**src/rtl/axi_master_arbiter_pkg.sv**
```systemverilog
// axi_master_arbiter_pkg: arbiter state encoding and width helper
package axi_master_arbiter_pkg;
  typedef enum logic [1:0] {ST_STARTUP, ST_IDLE, ST_WAIT, ST_RESP} state_t;
  function automatic int clog2(input int v);
    int r = 0;
    while ((1 << r) < v) r++;
    return (r < 1) ? 1 : r;
  endfunction
endpackage

```
**src/rtl/axi_master_arbiter_rr.sv**
```systemverilog
// rr_priority_select: rotate by pointer, pick lowest requester, rotate back
module rr_priority_select
  import axi_master_arbiter_pkg::*;
#(
  parameter int N  = 4,
  parameter int IW = clog2(N)
) (
  input  logic [N-1:0]  req,
  input  logic [IW-1:0] ptr,
  output logic [N-1:0]  winner,
  output logic [IW-1:0] idx,
  output logic          valid
);
  logic [N-1:0] rot;
  logic [IW-1:0] off;
  logic [IW:0] sum;
  assign rot = N'({req, req} >> ptr);
  always_comb begin
    off = '0;
    for (int k = N - 1; k >= 0; k--) off = rot[k] ? IW'(k) : off;
  end
  assign valid  = |req;
  assign sum    = {1'b0, ptr} + {1'b0, off};
  assign idx    = (sum >= (IW + 1)'(N)) ? IW'(sum - (IW + 1)'(N)) : sum[IW-1:0];
  assign winner = valid ? (N'(1) << idx) : '0;
endmodule

```
**src/rtl/axi_master_arbiter.sv**
```systemverilog
// axi_master_arbiter: round-robin sharing of one single-request AXI bridge among NUM_PORTS requesters
module axi_master_arbiter
  import axi_master_arbiter_pkg::*;
#(
  parameter int NUM_PORTS      = 4,
  parameter int ADDR_WIDTH     = 32,
  parameter int DATA_WIDTH     = 128,
  parameter int STARTUP_CYCLES = 4,
  parameter int TIMEOUT_CYCLES = 4096
) (
  input  logic                             ACLK,
  input  logic                             ARESETN,
  input  logic [NUM_PORTS*ADDR_WIDTH-1:0]  s_addr,
  input  logic [NUM_PORTS-1:0]             s_read_enable,
  input  logic [NUM_PORTS-1:0]             s_write_enable,
  input  logic [NUM_PORTS*DATA_WIDTH-1:0]  s_write_data,
  output logic [DATA_WIDTH-1:0]            s_read_data,
  output logic [NUM_PORTS-1:0]             s_ready,
  output logic [ADDR_WIDTH-1:0]            m_addr,
  output logic                             m_read_enable,
  output logic                             m_write_enable,
  output logic [DATA_WIDTH-1:0]            m_write_data,
  input  logic [DATA_WIDTH-1:0]            m_read_data,
  input  logic                             m_ready,
  output logic [NUM_PORTS-1:0]             grant,
  output logic                             timeout_error
);
  localparam int PW = clog2(NUM_PORTS);
  localparam int SW = clog2(STARTUP_CYCLES + 1);
  localparam int TW = clog2(TIMEOUT_CYCLES + 1);
  state_t state, state_n;
  logic [PW-1:0] ptr, win_idx, own_idx;
  logic [SW-1:0] st_cnt;
  logic [TW-1:0] wd_cnt;
  logic [NUM_PORTS-1:0] req, win_oh;
  logic win_valid, st_done, wants_read;
  assign req        = s_read_enable | s_write_enable;
  assign st_done    = (STARTUP_CYCLES == 0) || (st_cnt == SW'(STARTUP_CYCLES - 1));
  assign wants_read = |(s_read_enable & win_oh);
  rr_priority_select #(.N(NUM_PORTS)) u_sel (
    .req    (req),
    .ptr    (ptr),
    .winner (win_oh),
    .idx    (win_idx),
    .valid  (win_valid)
  );
  always_comb begin
    state_n = state == ST_STARTUP ? (st_done ? ST_IDLE : ST_STARTUP) :
              state == ST_IDLE    ? (win_valid ? ST_WAIT : ST_IDLE) :
              state == ST_WAIT    ? (m_ready ? ST_RESP : ST_WAIT) : ST_IDLE;
  end
  always_ff @(posedge ACLK) begin
    if (!ARESETN) begin
      state          <= ST_STARTUP;
      st_cnt         <= '0;
      wd_cnt         <= '0;
      ptr            <= '0;
      own_idx        <= '0;
      grant          <= '0;
      s_ready        <= '0;
      s_read_data    <= '0;
      m_addr         <= '0;
      m_write_data   <= '0;
      m_read_enable  <= 1'b0;
      m_write_enable <= 1'b0;
      timeout_error  <= 1'b0;
    end else begin
      state          <= state_n;
      m_read_enable  <= 1'b0;
      m_write_enable <= 1'b0;
      s_ready        <= '0;
      case (state)
        ST_STARTUP: st_cnt <= st_cnt + 1'b1;
        ST_IDLE: if (win_valid) begin
          grant          <= win_oh;
          own_idx        <= win_idx;
          m_addr         <= s_addr[win_idx*ADDR_WIDTH +: ADDR_WIDTH];
          m_write_data   <= s_write_data[win_idx*DATA_WIDTH +: DATA_WIDTH];
          m_read_enable  <= wants_read;
          m_write_enable <= ~wants_read;
          wd_cnt         <= '0;
        end
        ST_WAIT: begin
          // the bridge cannot abort a burst, so the watchdog only flags
          if (wd_cnt != TW'(TIMEOUT_CYCLES)) wd_cnt <= wd_cnt + 1'b1;
          if (TIMEOUT_CYCLES != 0 && wd_cnt == TW'(TIMEOUT_CYCLES - 1)) timeout_error <= 1'b1;
          if (m_ready) begin
            s_read_data <= m_read_data;
            s_ready     <= grant;
            ptr         <= (own_idx == PW'(NUM_PORTS - 1)) ? '0 : own_idx + 1'b1;
          end
        end
        default: grant <= '0;
      endcase
    end
  end
endmodule
```
**config.mk**
```make
export PLATFORM = asap7
export DESIGN_NAME = axi_master_arbiter
export DESIGN_NICKNAME = d
export VERILOG_FILES = /design/src/rtl/axi_master_arbiter_pkg.sv /design/src/rtl/axi_master_arbiter_rr.sv /design/src/rtl/axi_master_arbiter.sv
export SDC_FILE = /design/constraint.sdc
export NUM_CORES = 1
export LEC_CHECK = 0
export BUFFER_PORTS_ARGS = -buffer_cell BUFx2_ASAP7_75t_R
export CORE_AREA = 1.2 1.2 35.5 35.7
export CORNER = BC
export DETAILED_ROUTE_END_ITERATION = 12
export DIE_AREA = 0 0 36.7 36.9
export PLACE_DENSITY = 0.67
export SLEW_MARGIN = 25
export SYNTH_ARGS = -nofsm -noshare
export SYNTH_HDL_FRONTEND = slang
export SYNTH_SLANG_ARGS = --single-unit
```
**constraint.sdc**
```tcl
# times in ps, capacitances in fF
create_clock -name ACLK -period 260 [get_ports ACLK]
set_input_delay 39 -clock ACLK [delete_from_list [all_inputs] [get_ports ACLK]]
set_output_delay 39 -clock ACLK [all_outputs]
set_load 3 [all_outputs]
```
; ---- Word level (Yosys, flattened, before mapping)
; Index checks and enable logic that the tools add are counted.
; Widths: inputs -> output; s select.
[word_totals]
input_bits = 779
output_inout_bits = 299
wordCells = 65
register_bits = 321
[op_classes]
bitwise_logic = 4
eq_ne = 8
muxes = 18
add_sub_neg = 5
n_reduce_logical = 12
order_cmp = 1
shifts = 4
[ops]
columns = op, n
row1 = $shiftx 512x10->128, 1
row2 = $shiftx 128x8->32, 1
row3 = $mux 13, 2
row4 = $pmux 13 s2, 1
row5 = $mux 2, 10
row6 = $add 13x1->13 const B, 1
row7 = $eq 13x12->1 const B, 1
row8 = $ne 13x13->1 const B, 1
row9 = $reduce_and 3->1, 3
row10 = $mux 4, 2
row11 = $pmux 4 s2, 1
row12 = $reduce_and 2->1, 4
row13 = $reduce_or 4->1, 2
row14 = $shr 8x2->4, 1
row15 = $and 4x4->4, 1
row16 = $eq 2x2->1 const B, 2
row17 = $ne 2x1->1 const B, 2
row18 = $or 4x4->4, 1
row19 = $shl 1x2->4 const A, 1
row20 = $add 2x2->3, 1
row21 = $add 3x1->3 const B, 1
row22 = $eq 3x2->1 const B, 1
row23 = $ge 3x3->1 const B, 1
row24 = $add 2x1->2 const B, 1
row25 = 7 further kinds, 9

; ---- Logic depth before layout (Yosys ltp)
; Gate-level depths: netlist of run 1.
[logic_depth]
depth_word = 14
ltp_mapped = 11
mapped_depth_nobuf = 7

; ---- Cells and area by module
; From an unflattened synthesis of run 1, not the netlist that was laid out.
[unflattened]
hier_cells = 2494
area_unflattened_um2 = 283.785
[modules_own_cells]
columns = mod, area_per_inst_um2, seq_area_each_um2, cells_per_inst, instances
row1 = axi_master_arbiter, 280.796, 93.604, 2463, 1
row2 = rr_priority_select, 2.989, 0.000, 31, 1

; ---- Least setup slack after synthesis of run 1
; Ideal clock, no wire load.
[synth_timing]
path_kind = reg2reg
from = register ptr[0]
to = register m_addr[31]
setup_time_ps = 9.2
arrival_time_ps = 253.7
required_time_ps = 250.8
path_stages_with_launch = 11
slack_ps = -2.9
n_path_buf = 4
period_less_slack_ps = 262.9
path_cell_list = DFFHQNx1 -> BUFx3 -> BUFx4f -> OA21x2 -> AO32x1 -> AO32x2 -> BUFx6f -> BUFx6f -> AO221x1 -> OR3x1 -> AO221x1
[synth_via]
elab_chain_cells = 9
elab_cells_between_ends = 10
classes_between = 2 x add/sub / 1 x order compare / 2 x shift / 5 x mux
[synth_lines]
columns = item, line_no
row1 = "start, declared", axi_master_arbiter.sv:32  ; logic [PW-1:0] ptr, win_idx, own_idx;
row2 = "start signal, assigned", axi_master_arbiter.sv:90  ; ptr <= (own_idx == PW'(NUM_PORTS - 1)) ? '0 : own_idx + 1'b1;
row3 = $shr 8x2->4, axi_master_arbiter_rr.sv:17  ; assign rot = N'({req, req} >> ptr);
row4 = $mux 2 (4 in series), axi_master_arbiter_rr.sv:20  ; for (int k = N - 1; k >= 0; k--) off = rot[k] ? IW'(k) : off;
row5 = $add 2x2->3 *, axi_master_arbiter_rr.sv:23  ; assign sum = {1'b0, ptr} + {1'b0, off};
row6 = $ge 3x3->1 or $sub 2x1->2 (tied branches), axi_master_arbiter_rr.sv:24  ; assign idx = (sum >= (IW + 1)'(N)) ? IW'(sum - (IW + 1)'(N)) : sum[IW-1:0];
row7 = $mux 2 *, axi_master_arbiter_rr.sv:24
row8 = $shiftx 128x8->32 *, axi_master_arbiter.sv:77  ; m_addr <= s_addr[win_idx*ADDR_WIDTH +: ADDR_WIDTH];
row9 = "end signal, assigned", axi_master_arbiter.sv:77
row10 = "end, declared", axi_master_arbiter.sv:19  ; output logic [ADDR_WIDTH-1:0] m_addr,
; Mark *: on every way between the ends. The rest lies on a longest branch, timed or not.
; A chain may end at the register's enable or synchronous reset.

; ---- Worst setup path in the final report of run 1
[layout_timing]
from = register ptr[0]
to = register m_write_data[0]
[layout_via]
elab_chain_cells = 9
elab_cells_between_ends = 10
classes_between = 2 x add/sub / 1 x order compare / 2 x shift / 5 x mux
[layout_lines]
columns = item, line_no
row1 = $shr 8x2->4, axi_master_arbiter_rr.sv:17
row2 = $mux 2 (4 in series), axi_master_arbiter_rr.sv:20
row3 = $add 2x2->3 *, axi_master_arbiter_rr.sv:23
row4 = $ge 3x3->1 or $sub 2x1->2 (tied branches), axi_master_arbiter_rr.sv:24
row5 = $mux 2 *, axi_master_arbiter_rr.sv:24
row6 = $shiftx 512x10->128 *, axi_master_arbiter.sv:78  ; m_write_data <= s_write_data[win_idx*DATA_WIDTH +: DATA_WIDTH];
row7 = "end signal, assigned", axi_master_arbiter.sv:78
row8 = "end, declared", axi_master_arbiter.sv:22  ; output logic [DATA_WIDTH-1:0] m_write_data,
; Marked as above.

==> results of run 1 <==
-- metrics by stage --
step	total power, uW	cell area (um2)	util (%)	instances
after global routing	11000	569	48.5	5494
after floorplan	7300	452	-	3996
after global placement	8830	532	45.3	5124
final	10700	569	48.5	5494
after CTS	10600	567	48.3	5489
after detailed placement	8850	532	45.3	5124
-- power by group --
part / switching (uW) / internal [uW] / leakage (uW)
Clock: 820 / 832 / 0.00822
Combinational: 3310 / 3070 / 0.325
Sequential: 123 / 2590 / 0.0530
Total: 4250 / 6490 / 0.387
-- path summary, 6_finish.rpt --
| check | start | endpoint | slack (ps) | depth (start not counted) |
|---|---|---|---|---|
| worst min-delay path | s_write_data[112] | m_write_data[112] | 9 | 4 |
| worst max-delay path | ptr[0] | m_write_data[0] | -48 | 8 |
| worst min register to register | timeout_error | timeout_error | 38 | 1 |
| worst max register to register | ptr[0] | m_write_data[0] | -48 | 8 |
-- kinds of logic (layout without fill, tap and decap cells) --
family                   Yosys count  in the layout  share of synthesized area (%)
AO/OA/AOI/OAI                   1774           1774                           46.3
XOR/XNOR                           7              7                          0.248
adder cells (fa/ha/maj)            1              1                         0.0290
buffers and inverters            870           2050                           12.3
flip-flops                       321            321                           20.7
AND/OR/NAND/NOR                 1023           1023                           20.4
-- final cells by class --
class	instances	area (um2)
Inverter	313	13.7
Timing Repair Buffer	1703	139
Fill cell	6030	605
Tap cell	318	9.27
Clock buffer	27	7.30
Sequential cell	321	93.7
Clock inverter	7	1.98
Multi-Input combinational cell	2805	304
-- worst reg2reg max path: cells and delay by family, from the launching register on --
| family | cells | stage delay (ps) |
|---|---|---|
| flops | 1 | 60 |
| buf+inv | 2 | 56 |
| compound gates | 5 | 99 |
| simple gates | 1 | 86 |
-- state kept, by name (all words and copies together) (netlist names) --
signal          cells
m_write_data      128
s_read_data       128
m_addr             32
wd_cnt             13
grant               4
s_ready             4
st_cnt              3
own_idx             2
ptr                 2
state               2
m_read_enable       1
m_write_enable      1
timeout_error       1
-- routing by layer --
metal / global-route usage, % / vias to the layer above / share of wire [%]
M1: - / 18500 / -
M2: 35.4 / 27200 / 28
M7: 0 / - / 0.030
M4: 7.10 / 1187 / 19
M6: 0.0591 / 10 / 0.10
M5: 7.89 / 24 / 8.7
M3: 30.7 / 6984 / 44
-- repair_timing --
action	CTS	global route
setup buffers	2	2
hold buffers	327	0
endpoints found under the setup margin	160	160
cloned	2	3
pin swaps	2	19
endpoints found under the hold margin	197	0
gates resized for setup	26	27
-- Yosys cell counts, drive strengths merged --
cell type,number
OR5,3
XNOR2,3
AND2,180
OR4,6
INV,313
NAND2,17
AO32,645
OR3,170
AO21,332
MAJ,1
XOR2,4
AND3,335
NOR2,12
AO22,1
BUF,557
OA31,1
OA21,165
OAI21,9
AO221,482
AND4,164
AO211,1
OR2,133
OA211,132
AO31,1
NOR3,2
DFFHQN,321
AOI21,4
NAND3,1
OAI22,1
==> summary.md, run 1 <==
| Metric | Value |
|---|---|
| Setup TNS | -4552 ps |
| Crit path kind | flip-flop to flip-flop |
| Remaining DRCs | 0 |
| Clock Tree Buf Depth | 3 |
| Die Span Y | 36.9 um |
| DRT Pass-1 Iters | 6 |
| Violated checks | setup timing |
| Most common cell after layout, fill and taps aside | BUFx2 |
| Core area | 1170 um2 |
| Seq/Total Area, Yosys | 20.7% |
| Startpoint types | flip-flop |
| Nets | between 5000 and 6000 |
| Leakage power | 0.387 uW |
| Hpwl dp | 14.3 mm |
| PnR worst setup slack | -48.3 ps |
| Largest net degree at the start of global routing | 133 |
| Pwr Density | 18900 nW/um2 |
| Synth area leaders | DFFHQNx1 21%, AO32x1 17%, AO221x1 16% |
| Count of final hold-check violations | 0 |
| WHS | 8.66 ps |
| Worst EP required | 329 ps |
| Fin. max-slew vios | 0 |
| Synth top area share | 20.7% |
| DRT iter0 DRCs | 2648 |
| Worst Path Arrival | around 380 ps |
| Clk_skew | 7.49 ps |
| Synthesis-to-finish area growth | 25.9% |
| Setup violators final | 160 |
| # rows | 127 |
| Mapped Cells | 3996 |
| HP Class | input pin to flip-flop |
| Final weighted congestion in routability-driven placement | 0.634 |
| Max rail drop VDD | 0.00745 V |
| Status | finished, violations left |
| Dominant cell type by area after synthesis | DFFHQNx1 |
| CTS buffer count | 20 |
| Root Driver | BUFx8 |
| CP max stage delay | 60 ps |
| Synth Net Count | between 4000 and 5000 |
| Routed Antenna Nets | 0 |
| Final min period | 308 ps |
| M3 Routed Length | 8.83 mm |
| CP max-delay cell | DFFHQNx3 |
| WL per Instance | 3.68 um |
| Cell family with most CP delay | compound AO/OA/AOI/OAI gates |
| First-pass GRT wire length | 27.9 mm |
| Yosys warnings | 1 |
| Mean Syn Cell Area | 0.113 um2 |
| Vias in the first global route | 44700 |
| Wl on M2 | 5.75 mm |
| Clock Pin Slew Worst Setup and Hold Paths | 15 ps |
| Clock net sink count | ~320 |
| Critical Path Most Common Cell | AO221x1 |
| I/O Buffers | 1077 |
| Distinct cells, synth | 33 |
| Die Area | 1350 um2 |
| Initial Util | between 30 and 40% |
| Vias/cell | slightly below 10 |
| MaxCap Viol Count | 0 |
| Final wirelength | between 20 and 25 mm |
| Critical path endpoint category | flip-flop |
| DR vias | 53900 |
| Most frequent cells in the layout | 1405 x BUFx2, 644 x AO32x1, 482 x AO221x1 |
| Fmax | 3240 MHz |
| Ports | 1078 |
| Relative slew slack | about a quarter |
| M4 wire length | around 3.8 mm |
| Share of layout cells above drive strength 1 | 45.9% |
| Later-pin clock latency in the skew report | 75 ps |
| Place WS | -33.2 ps |
| Crit-path cells | BUFx3 -> BUFx6f -> AND2x2 -> AO21x1 -> AO32x1 -> AO221x1 -> OA21x2 -> AO221x1 |
| Die X | 36.7 um |
| RSZ-0062 raised after global routing | yes |
| CTS tree | done |
| N_diodes | 0 |
| Total gr overflow | 0 |
| CP max FO | 80 |
| GR Util All Layers | 16.5% |
| # H-tree levels | 1 |
| Fin crit share | 119% |
| Synthesized area | 452 um2 |
| Slew at the pin with the worst max-slew slack | 237 ps |
| Buf/Inv on CP | 2 |
| Yosys reg bits | 321 |
(Power assumes the default switching activity.)
==> run 2, diff against run 1 <==
--- a/config.mk
+++ b/config.mk
@@ -6,11 +6,12 @@
 export NUM_CORES = 1
 export LEC_CHECK = 0
 export BUFFER_PORTS_ARGS = -buffer_cell BUFx2_ASAP7_75t_R
-export CORE_AREA = 1.2 1.2 35.5 35.7
+export CORE_AREA = 1.2 1.2 35.6 35.8
 export CORNER = BC
 export DETAILED_ROUTE_END_ITERATION = 12
-export DIE_AREA = 0 0 36.7 36.9
-export PLACE_DENSITY = 0.67
+export DIE_AREA = 0 0 36.8 37
+export PLACE_DENSITY = 0.64
+export RECOVER_POWER = 25
 export SLEW_MARGIN = 25
 export SYNTH_ARGS = -nofsm -noshare
 export SYNTH_HDL_FRONTEND = slang
==> constraint.sdc (replaced) <==
# times in ps, capacitances in fF
create_clock -name ACLK -period 377 [get_ports ACLK]
set_input_delay 56.55 -clock ACLK [delete_from_list [all_inputs] [get_ports ACLK]]
set_output_delay 56.55 -clock ACLK [all_outputs]
set_load 3 [all_outputs]
==> run 2 against run 1 <==
Compared with the run above:
- the flow now finishes without violations
- non-clock buffer count down 476
- final area down 7.7%
- clock skew down 2.0 ps
- clock power down 32%
- worst hold slack worse by 0.21 ps
- critical path depth up 1
==> summary.md, run 2 (same netlist as run 1, synthesis figures left out) <==
| Metric | Value |
|---|---|
| Status | complete, no violations |
| RSZ-0062 raised after global routing | no |
| Fmax | 2740 MHz |
| Nets | 5468 |
| Remaining DRCs | 0 |
| Regs by FF count | m_write_data (128), s_read_data (128), m_addr (32) |
| DR vias | between 50000 and 60000 |
| Crit-path cells | BUFx3 -> BUFx6f -> BUFx6f -> AND2x2 -> AO21x1 -> AO32x1 -> AO221x1 -> OA21x2 -> AO221x1 |
| Startpoint types | flip-flop |
| Final wirelength | around 20 mm |
| Clock Tree Buf Depth | 3 |
| Ports | 1078 |
| Critical path endpoint category | flip-flop |
| N_diodes | 0 |
| Most common cell after layout, fill and taps aside | BUFx2 |
| Slew at the pin with the worst max-slew slack | 257 ps |
| WL per Instance | 3.98 um |
| Total gr overflow | 0 |
| Vias in the first global route | between 40000 and 50000 |
| Later-pin clock latency in the skew report | 73 ps |
| M3 GRT Util | 29.9% |
| Grt M2 use | around 34% |
| Routed Antenna Nets | 0 |
| CP max stage delay | 57 ps |
| Clock net sink count | 321 |
| Layout fillers | 6272 |
| Setup TNS | 0 ps |
| Largest net degree at the start of global routing | 169 |
| Clk_skew | 5.51 ps |
| MaxCap Viol Count | 0 |
| CP max-delay cell | DFFHQNx3 |
| Pwr Density | between 10000 and 15000 nW/um2 |
| Vias/cell | 10.3 |
| Wl on M2 | about 5.7 mm |
| M4 usage | ~7.8% |
| Worst EP required | 446 ps |
| GR Util All Layers | 16.2% |
| Root Driver | BUFx8 |
| HP Class | input pin to flip-flop |
| Relative slew slack | 19.8% |
| Clock Pin Slew Worst Setup and Hold Paths | 15 ps |
| Synthesis-to-finish area growth | 16.2% |
| First-pass GRT wire length | 27.3 mm |
| Most frequent cells in the layout | 1080 x BUFx2, 644 x AO32x1, 482 x AO221x1 |
| Most used routing layer | M2 |
| Multi-input logic area | 303 um2 |
| CTS tree | done |
| Final weighted congestion in routability-driven placement | about 0.63 |
| # hold bufs at CTS | 0 |
| DRT iter0 DRCs | 2800 |
| Fin. max-slew vios | 0 |
| Leakage power | 0.350 uW |
| Util after Layout | 44.6% |
| Initial Util | 38.4% |
| I/O Buffers | approximately 1100 |
| Die Span Y | 37 um |
| Fin crit share | 96.6% |
| M3 Routed Length | about 8.6 mm |
| CP max FO | between 90 and 100 |
| DRT Pass-1 Iters | 5 |
| Worst Hold Launch | ARESETN |
| Count of final hold-check violations | 0 |
| Crit path kind | flip-flop to flip-flop |
| Final min period | ~360 ps |
| # rows | 127 |
| Area occupied by registers | 93.6 um2 |
| Die X | 36.8 um |
| Setup violators final | 0 |
| Place WS | ~28 ps |
| # H-tree levels | 1 |
| Die Area | 1360 um2 |
| CTS buffer count | 21 |
| Hpwl dp | ~14 mm |
| PnR worst setup slack | 12.7 ps |
| Reg-to-Reg Start | ptr[0] |
| Max rail drop VDD | approximately 0.0048 V |
| Worst Path Arrival | 434 ps |
| M4 wire length | 3.83 mm |
| Share of layout cells above drive strength 1 | between 40 and 50% |
| Core area | 1180 um2 |
| Crit path launch | ptr[0] |
-- run 2: cell count changes in the layout (fill, tap and decap cells not counted), sizes merged --
cell     change
INV          +5
BUF        -474
CKINVDC      -3
-- run 2: critical path, delay by kind of cell (launching register included) --
| kind | cells | cell delay (ps) |
|---|---|---|
| compound gates | 5 | 103 |
| buf+inv | 3 | 70 |
| flops | 1 | 57 |
| simple gates | 1 | 45 |
-- run 2: power breakdown --
group,internal [uW],switching [uW],leakage [uW],total [uW]
Sequential,1780,83.2,0.0529,1870
Combinational,1880,2210,0.289,4090
Clock,562,556,0.00803,1120
Total,4230,2850,0.350,7080
-- run 2: area by class of cell --
type,count,area share [%]
clock buffer,29,1.40
tap,318,1.77
multi-input combinational,2805,57.8
timing repair buffer,1227,18.4
sequential,321,17.8
clock inverter,9,0.236
inverter,313,2.61
-- run 2: repair_timing --
item	4_1_cts	5_1_grt
setup endpoints to repair	0	48
setup buffers	0	5
resized for setup	0	0
-- run 2: per-stage QoR --
stage | power (uW) | instance area (um2) | hold WS [ps] | cells
after floorplan | 5030 | 452 | 34.4 | 3996
after global placement | 5910 | 514 | 35.6 | 4973
after detailed placement | 5920 | 514 | 36.0 | 4973
after CTS | 7010 | 523 | 2.71 | 5011
after global routing | 7250 | 525 | 2.87 | 5022
final | 7080 | 525 | 8.45 | 5022
-- run 2: layer usage --
layer	up-vias	share of wire, %
M1	17500	-
M2	26200	29
M3	6658	43
M4	1120	19
M5	36	8.8
M6	14	0.19
M7	-	0.075
-- run 2: path summary, 6_finish.rpt --
check | end | depth (start not counted) | slack, ps
worst max-delay path | m_write_data[110] | 9 | 13
worst min-delay path | state[1] | 2 | 8
worst max register to register | m_write_data[110] | 9 | 13
worst min register to register | grant[3] | 1 | 36
